File: config.mk
export PLATFORM = asap7
export DESIGN_NAME = int_sequencer
export DESIGN_NICKNAME = d
export VERILOG_FILES = /design/src/rtl/int_sequencer.sv
export SDC_FILE = /design/constraint.sdc
export NUM_CORES = 1
export LEC_CHECK = 0
export ABC_AREA = 1
export BUFFER_PORTS_ARGS = -buffer_cell BUFx2_ASAP7_75t_R
export CAP_MARGIN = 20
export CORE_AREA = 1.2 1.2 7.3 7.5
export CORNER = BC
export DETAILED_ROUTE_END_ITERATION = 16
export DIE_AREA = 0 0 8.5 8.7
export PLACE_DENSITY = 0.89
export RECOVER_POWER = 50
export SYNTH_ARGS = -nofsm -noshare
export SYNTH_HDL_FRONTEND = slang
export SYNTH_SLANG_ARGS = --single-unit
File: constraint.sdc
# times in ps, capacitances in fF
create_clock -name clk -period 320 [get_ports clk]
set_input_delay 64 -clock clk [delete_from_list [all_inputs] [get_ports clk]]
set_output_delay 64 -clock clk [all_outputs]
set_load 1 [all_outputs]
File: src/rtl/int_sequencer.sv
`default_nettype none
// ============================================================================
//  Module      : int_sequencer
//  Description : Interrupt sequencer between the source flags and the CPU core.
//                Masks the five pending sources with IE, resolves two-level
//                priority (IP) with fixed polling order inside each level,
//                tracks nested in-service levels, presents a vector to the
//                core over a req/ack handshake, pulses flag-clear lines for
//                hardware-cleared sources on acknowledge and retires levels
//                on RETI.
//  Ports       : clk       in   1  system clock
//                rst_n     in   1  asynchronous active-low reset
//                src_pend  in   5  pending flags [0]INT0 [1]T0 [2]INT1 [3]T1 [4]UART
//                ie        in   8  [7] global enable, [4:0] per-source enables
//                ip        in   5  1 = high priority, same order as src_pend
//                blk       in   1  core no-interrupt window
//                int_ack   in   1  core accepts the presented vector
//                reti      in   1  one-cycle pulse, RETI executed
//                int_req   out  1  interrupt request to core
//                int_vec   out 16  vector address, valid while int_req=1
//                src_clr   out  5  one-hot one-cycle flag-clear pulse
//                in_svc    out  2  [1] high level active, [0] low level active
//  Revision    : 1.0  initial release
// ============================================================================
module int_sequencer #(
    parameter logic [15:0] VEC_BASE   = 16'h0003,
    parameter int unsigned VEC_STRIDE = 8,
    parameter logic [4:0]  CLR_MASK   = 5'b01111
) (
    input  logic        clk,
    input  logic        rst_n,
    input  logic [4:0]  src_pend,
    input  logic [7:0]  ie,
    input  logic [4:0]  ip,
    input  logic        blk,
    input  logic        int_ack,
    input  logic        reti,
    output logic        int_req,
    output logic [15:0] int_vec,
    output logic [4:0]  src_clr,
    output logic [1:0]  in_svc
);

    typedef enum logic [1:0] {
        ST_IDLE = 2'd0,
        ST_REQ  = 2'd1,
        ST_ACK  = 2'd2
    } state_t;

    state_t      r_state;
    logic [4:0]  r_pend_q;
    logic [2:0]  r_idx;
    logic        r_lvl;

    logic [4:0]  w_elig;
    logic [4:0]  w_hi_elig;
    logic [4:0]  w_cand;
    logic        w_any;
    logic        w_win_hi;
    logic [2:0]  w_win_idx;
    logic        w_allowed;
    logic [15:0] w_vec;
    logic [1:0]  w_svc_reti;
    logic        w_unused;

    // IE bits 6:5 are not interrupt enables
    assign w_unused  = &{1'b0, ie[6:5]};

    assign w_elig    = r_pend_q & ie[4:0] & {5{ie[7]}};
    assign w_hi_elig = w_elig & ip;
    assign w_any     = |w_elig;
    assign w_win_hi  = |w_hi_elig;
    assign w_cand    = w_win_hi ? w_hi_elig : w_elig;

    // Lowest index wins within the selected level: scan downwards so the
    // last assignment is the lowest set bit.
    always_comb begin
        w_win_idx = 3'd0;
        for (int i = 4; i >= 0; i--) begin
            if (w_cand[i]) begin
                w_win_idx = 3'(i);
            end
        end
    end

    // A request at the active high level blocks everything; an active low
    // level only lets high-priority sources through.
    assign w_allowed = w_any && !blk && !in_svc[1] && (w_win_hi || !in_svc[0]);

    assign w_vec     = VEC_BASE + 16'(w_win_idx) * 16'(VEC_STRIDE);

    // In-service state after a RETI in this cycle; an acknowledge in the
    // same cycle then sets its level on top of this.
    assign w_svc_reti = !reti     ? in_svc :
                        in_svc[1] ? {1'b0, in_svc[0]} : 2'b00;

    always_ff @(posedge clk or negedge rst_n) begin
        if (!rst_n) begin
            r_state  <= ST_IDLE;
            r_pend_q <= 5'd0;
            r_idx    <= 3'd0;
            r_lvl    <= 1'b0;
            int_req  <= 1'b0;
            int_vec  <= 16'd0;
            src_clr  <= 5'd0;
            in_svc   <= 2'b00;
        end else begin
            r_pend_q <= src_pend;
            in_svc   <= w_svc_reti;
            case (r_state)
                ST_IDLE: begin
                    if (w_allowed) begin
                        r_state <= ST_REQ;
                        int_req <= 1'b1;
                        int_vec <= w_vec;
                        r_idx   <= w_win_idx;
                        r_lvl   <= w_win_hi;
                    end
                end
                ST_REQ: begin
                    // Vector, index and level stay frozen until ack or abort
                    if (int_ack) begin
                        r_state <= ST_ACK;
                        int_req <= 1'b0;
                        in_svc  <= w_svc_reti | (r_lvl ? 2'b10 : 2'b01);
                        src_clr <= CLR_MASK & (5'b00001 << r_idx);
                    end else if (!ie[7]) begin
                        r_state <= ST_IDLE;
                        int_req <= 1'b0;
                    end
                end
                ST_ACK: begin
                    src_clr <= 5'd0;
                    r_state <= ST_IDLE;
                end
                default: begin
                    r_state <= ST_IDLE;
                    int_req <= 1'b0;
                    src_clr <= 5'd0;
                end
            endcase
        end
    end

endmodule
`default_nettype wire

==> key figures, run 1 <==
Placed design
  – Port Buffers: 32
  – Placer Congestion: 0.488
  – HPWL after DPL: 249 µm

Critical path
  – CP Launch Type: primary input
  – Worst Path Class, Setup: in -> reg
  – Crit path DAT: 225 ps
  – FF-to-FF Start: r_pend_q[3]
  – Reg2reg setup slack: 132 ps
  – Depth of the most critical reg-to-reg path: 10
  – Worst EP required: 341 ps
  – Crit Path Max Fanout: 6
  – CP endpoint kind: register
  – R2r endpoint: r_idx[2]
  – Crit path launch: ie[7]

Hold path
  – Worst min-delay path endpoint: r_pend_q[4]
  – Hold path cells: 1
  – Origin of the worst min-delay path: src_pend[4]
  – Hold/Removal Path Class: in -> reg

Clock tree
  – Max Buffers Root-to-Sink: 2
  – Clock Latency Late Sink: 34 ps
  – Clock transition at the registers of the reported paths: 25 ps
  – Num CTS Buffers: 3
  – H-tree depth: 1
  – CTS tree: done
  – Total setup buffers inserted after CTS: 0
  – Hold buffer count at cts: 0
  – Resized cells post-CTS: 0
  – CTS sink cnt: 19
  – Root Buffer: BUFx2

GRT
  – Tot GR Track Use: 0.0504
  – Total gr overflow: 0
  – Largest net degree at the start of global routing: 20
  – M3 global-route usage: 0.0989
  – M4 Resource Use GR: 0.0324
  – GRT Max-Usage Layer: M3
  – Global-route wire length before repair: 463 µm
  – M2 Track Usage GR: 0.0935
  – Vias in the first global route: 1122

Outcome
  – Status: finished clean

Finish
  – Fraction of layout cells with a size suffix above 1: 0.290
  – Area occupied by multi-input gates: 7.83 µm²
  – Final #Nets: 207
  – Fill cells: 203
  – Area Overhead vs Synth: 24.0%
  – Seq. cell area: 7.20 µm²
  – N_diodes: 0
  – Most frequent cells in the layout: 35 x BUFx2, 29 x INVx1, 19 x DFFASRHQNx1, 19 x TIEHIx1, 12 x TIELOx1
  – Commonest non-fill, non-tap cell in the layout: BUFx2

STA
  – Post-Route Setup TNS: 0 ps
  – Tcrit/Tclk final: 0.639
  – Tightest Pin Transition: 64.0 ps
  – Setup Viol. Count Final: 0
  – Hold Vio Cnt, Final: 0
  – Min cycle time layout: 204 ps
  – Fmax: 4.89 GHz
  – Clk_skew: 2.50 ps
  – Fin. max-slew vios: 0
  – Worst slew margin: 0.800
  – RSZ-0062 raised after global routing: false

Pwr
  – Final Power: 252 µW
  – Cell Pwr Density: 11500 nW/µm²
  – Leak Pwr: 10.5 nW
  – Peak VDD IR: 2.70 mV

Detailed routing
  – Number of DRC markers in iteration 0: 22
  – Vias per inst: 4.98
  – DRC viols: 0
  – DR pass1 iterations: 2
  – Vias: 1131
  – Antenna-violating nets left: 0
  – Drt wl/cell: 1.25 µm
  – Total wire length: 283 µm

Logic synthesis
  – Synth warn: 1
  – Mapped Area: 17.7 µm²
  – Synth Register Bits: 19
  – Post-Syn Instances: 132
  – Synth Area per Inst: 0.134 µm²
  – Register area share after synthesis: 0.408
  – Ys async rst share: 1.00
  – Netlist cell types: 29
  – Main flop type after synthesis: DFFASRHQNx1

Die
  – Row count: 22
  – Core Area: 35.9 µm²
  – Die width: 8.50 µm
  – # IOs: 47
  – Die height: 8.70 µm
  – Die ar.: 74.0 µm²
  – Initial Utilization: 0.492

Run
  – Max_cap viols: 0
-- synth_stat cells, types with 2 or more instances --
cell type     n  share of area
NAND2x2       4          0.033
INVx1        29          0.072
NAND3x1       5          0.045
OAI21x1       7          0.046
NOR2x2        3          0.025
AND5x1        4          0.026
DFFASRHQNx1  19           0.41
AOI21x1       5          0.033
NAND2x1      10          0.050
NOR3x1        2          0.018
AO21x1        8          0.040
BUFx2        13          0.054
NOR2x1        7          0.035
-- worst max-delay path by stage --
| stage | slack (ps) | to | cells past startpoint |
|---|---|---|---|
| finish | 116 | r_idx[2] | 10 |
| global route | 110 | r_idx[2] | 10 |
| CTS | 115 | r_idx[2] | 10 |
| detailed placement | 79 | r_idx[2] | 10 |
| global placement | 80 | r_idx[2] | 10 |
| floorplan | 106 | r_idx[1] | 10 |
-- registers in the layout, summed over array words and instances, names as in the netlist --
register and cells:
r_pend_q 5, src_clr 4, r_idx 3, in_svc 2, r_state 2, int_req 1, int_vec 1, r_lvl 1
-- through the flow --
step | std cells | util | worst slack, ps | hold WS [ps] | cell area (µm²)
2_1_floorplan | 161 | - | 106 | 36.0 | 18.9
3_3_place_gp | 223 | 0.597 | 80.5 | 37.3 | 21.5
3_5_place_dp | 223 | 0.597 | 78.8 | 37.3 | 21.5
4_1_cts | 227 | 0.610 | 115 | 25.6 | 21.9
5_1_grt | 227 | 0.610 | 110 | 23.8 | 21.9
6_report | 227 | 0.610 | 116 | 25.9 | 21.9
-- per-layer routing --
metal	wire, µm	up-vias
M1	-	469
M2	101	585
M3	129	58
M4	36	19
M5	16	0
M6	0	0
M7	0	-
-- worst max-delay path: stages --
cell	delay [ps]
BUFx2	23
NAND2x1	20
NOR2x2	14
NAND2x2	16
OAI21x1	17
NOR2x2	13
AOI21x1	21
INVx4	16
NAND2x1	10
OAI21x1	6
-- where the power goes --
part	total (mW)	switching, mW	internal (mW)
combinational	0.0886	0.0511	0.0375
sequential	0.100	0.0109	0.0896
clock	0.0627	0.0289	0.0339
-- cell families after synthesis --
logic type             synth area share
AO/OA/AOI/OAI                     0.144
buffers and inverters             0.144
AND/OR/NAND/NOR                   0.299
other                           0.00495
flip-flops                        0.408
-- area by class of cell --
class	instances	area share
Multi-Input combinational cell	66	0.357
Sequential cell	19	0.329
Timing Repair Buffer	32	0.106
Inverter	31	0.0665
Tie cell	31	0.0619
Tap cell	44	0.0585
Clock buffer	4	0.0206
Note: power is estimated with default switching activity, not from simulation.
==> inputs of run 2 (changes only) <==
Clock period 320 ps to 200 ps, I/O delays scaled along.
==> run 2 against run 1 <==
  * Final cell count rose by 8.4%
  * Power rose by 65%
  * Design area rose by 7.7%
  * Die area did not move
  * First-iteration DRC count fell by 68%
  * Sequential power rose by 61%
  * Wire length rose by 9.9%
  * Global-route usage rose by 0.58 points
  * Critical path type is now reg -> reg
  * Critical endpoint unchanged
==> key figures, run 2 (synthesized netlist as in run 1, its figures left out) <==
Outcome
  – Status: finished clean

STA
  – Worst slew margin: 0.809 (+0.00863)
  – Tightest Pin Transition: 61.2 ps (-2.76 ps)
  – Fmax: 5.40 GHz
  – Hold Vio Cnt, Final: 0 (unchanged)
  – Tcrit/Tclk final: 0.926
  – Fin. max-slew vios: 0 (unchanged)
  – Clk_skew: 2.51 ps (+0.0149 ps)
  – Min cycle time layout: 185 ps
  – Post-Route Setup TNS: 0 ps (unchanged)
  – Setup Viol. Count Final: 0 (unchanged)
  – RSZ-0062 raised after global routing: false

GRT
  – Total gr overflow: 0 (unchanged)
  – Tot GR Track Use: 0.0562 (+0.00579)
  – GRT Max-Usage Layer: M3
  – Largest net degree at the start of global routing: 20 (unchanged)
  – Vias in the first global route: 1312 (+17%)
  – M4 Resource Use GR: 0.0318 (-0.000578)
  – M2 Track Usage GR: 0.0999 (+0.00636)
  – M3 global-route usage: 0.118 (+0.0186)
  – Global-route wire length before repair: 528 µm (+14%)

Finish
  – Most frequent cells in the layout: 37 x BUFx2, 29 x INVx1, 19 x DFFASRHQNx1, 19 x TIEHIx1, 16 x BUFx3
  – Fill cells: 211 (+3.9%)
  – Fraction of layout cells with a size suffix above 1: 0.356 (+0.0668)
  – N_diodes: 0 (unchanged)
  – Commonest non-fill, non-tap cell in the layout: BUFx2
  – Seq. cell area: 7.20 µm² (unchanged)
  – Biggest regs: r_pend_q: 5 flops, src_clr: 4 flops, r_idx: 3 flops
  – Most flops, register: r_pend_q
  – Area Overhead vs Synth: 33.6%
  – Area occupied by multi-input gates: 7.83 µm² (unchanged)
  – Final #Nets: 226 (+9.2%)
  – Post-route insts no fill: 246 (+8.4%)
  – Number of flip-flops under the largest register name: 5 (unchanged)

Clock tree
  – Total setup buffers inserted after CTS: 0 (unchanged)
  – CTS sink cnt: 19 (unchanged)
  – Clock transition at the registers of the reported paths: 25 ps (about the same)
  – Max Buffers Root-to-Sink: 2 (unchanged)
  – Root Buffer: BUFx2
  – CTS tree: done
  – Num CTS Buffers: 3 (unchanged)
  – H-tree depth: 1 (unchanged)
  – Clock Latency Late Sink: 34 ps (about the same)

Pwr
  – Clock share of power: 0.241 (-0.008)
  – Part of the power in registers: 0.388 (-0.011)
  – Logic gate share of total power: 0.372 (+0.020)
  – Sw power: 148 µW (+63%)
  – Cell Pwr Density: 17600 nW/µm² (+53%)
  – Peak VDD IR: 4.57 mV (+69%)
  – Final Power: 416 µW (+65%)
  – Leak Pwr: 12.5 nW (+19%)
  – Int Pwr: 267 µW (+66%)
  – Switching part of the total: 0.357 (-0.00374)

Detailed routing
  – WL M3: 151 µm (+17%)
  – DR pass1 iterations: 2 (unchanged)
  – M2 WL: 102 µm (+0.99%)
  – Vias: 1192 (+5.4%)
  – Total wire length: 311 µm (+9.9%)
  – Antenna-violating nets left: 0 (unchanged)
  – DRC viols: 0 (unchanged)
  – M4 wire len: 41 µm (+14%)
  – Number of DRC markers in iteration 0: 7 (-68%)
  – Drt wl/cell: 1.26 µm (+1.4%)
  – Vias per inst: 4.85 (-2.7%)

Critical path
  – Worst Path Class, Setup: reg -> reg
  – CP Cell Sequence: INVx1, NAND3x2, NOR2x1, INVx5, NAND2x2, NOR2x2, BUFx3, OAI21x1, BUFx3, NAND3x1, OAI21x1
  – Worst EP required: 221 ps (-120 ps)
  – CP Launch Type: register
  – Crit Path Max Fanout: 3 (-3)
  – Slowest Stage Delay on Critical Path: 42 ps (+19 ps)
  – Slowest CP cell: DFFASRHQNx1
  – CP endpoint kind: register
  – Crit path DAT: 206 ps (-19 ps)

Die
  – Row count: 22 (unchanged)
  – Die ar.: 74.0 µm² (unchanged)
  – Die width: 8.50 µm (unchanged)
  – Core Area: 35.9 µm² (unchanged)
  – Die height: 8.70 µm (unchanged)
  – Initial Utilization: 0.492 (unchanged)
  – # IOs: 47 (unchanged)

Run
  – Max_cap viols: 0 (unchanged)

Placed design
  – Inst Count DP: 240 (+7.6%)
  – HPWL after DPL: 276 µm (+11%)
  – Port Buffers: 32 (unchanged)
  – Placer Congestion: 0.487 (about the same)

Hold path
  – Hold/Removal Path Class: in -> reg
[run 2: cell count changes in the layout (fill, tap and decap cells not counted)]
cell	previous run	this run
BUFx2	35	37
BUFx3	0	16
BUFx6f	0	1
[run 2: power by group through the flow]
stage               Combinational, mW  Sequential (mW)  Clock (mW)
global placement                0.152            0.164           0
floorplan                       0.108            0.163           0
detailed placement              0.154            0.165           0
global route                    0.163            0.163       0.105
CTS                             0.155            0.161       0.101
finish                          0.155            0.161       0.100
[run 2: area by class of cell]
cell class                 instances  share of cell area
clock buffer                       4              0.0191
inverter                          31              0.0618
tie                               31              0.0574
tap                               44              0.0544
sequential                        19               0.305
multi-input combinational         66               0.332
timing repair buffer              51               0.170
[run 2: timing repair]
action,4_1_cts,5_1_grt
hold buffers,0,2
gates resized for setup,0,0
endpoints found under the hold margin,0,2
[run 2: final timing paths]
check,startpoint,end,slack (ps),cells after the start
min in group asynchronous,rst_n,r_state[0],11,1
hold / removal,src_pend[4],r_pend_q[4],2,1
max in group asynchronous,rst_n,r_pend_q[0],176,1
hold reg to reg,int_vec[1],int_vec[1],38,1
setup / recovery,r_pend_q[3],r_idx[2],15,11
setup reg to reg,r_pend_q[3],r_idx[2],15,11
[run 2: stage by stage]
stage | area [µm²] | worst slack [ps] | hold slack [ps] | util
final | 23.6 | 14.8 | 2.19 | 0.657
after global routing | 23.6 | 5.31 | 0.558 | 0.657
after floorplan | 18.9 | 10.2 | 23.1 | -
after detailed placement | 23.0 | -5.34 | 37.5 | 0.640
after CTS | 23.5 | 13.6 | 1.38 | 0.653
after global placement | 23.0 | -2.94 | 37.3 | 0.640
[run 2: per-layer routing]
metal,up-vias,share of wire
M7,-,0
M6,0,0
M5,0,0.055
M4,20,0.13
M3,62,0.49
M2,603,0.33
M1,507,-
[run 2: worst max-delay path, delay by kind of cell, from the launching register on]
family / cells / cell delay (ps)
AO/OA/AOI/OAI: 2 / 22
buffers and inverters: 4 / 53
AND/OR/NAND/NOR: 5 / 54
flip-flops: 1 / 42
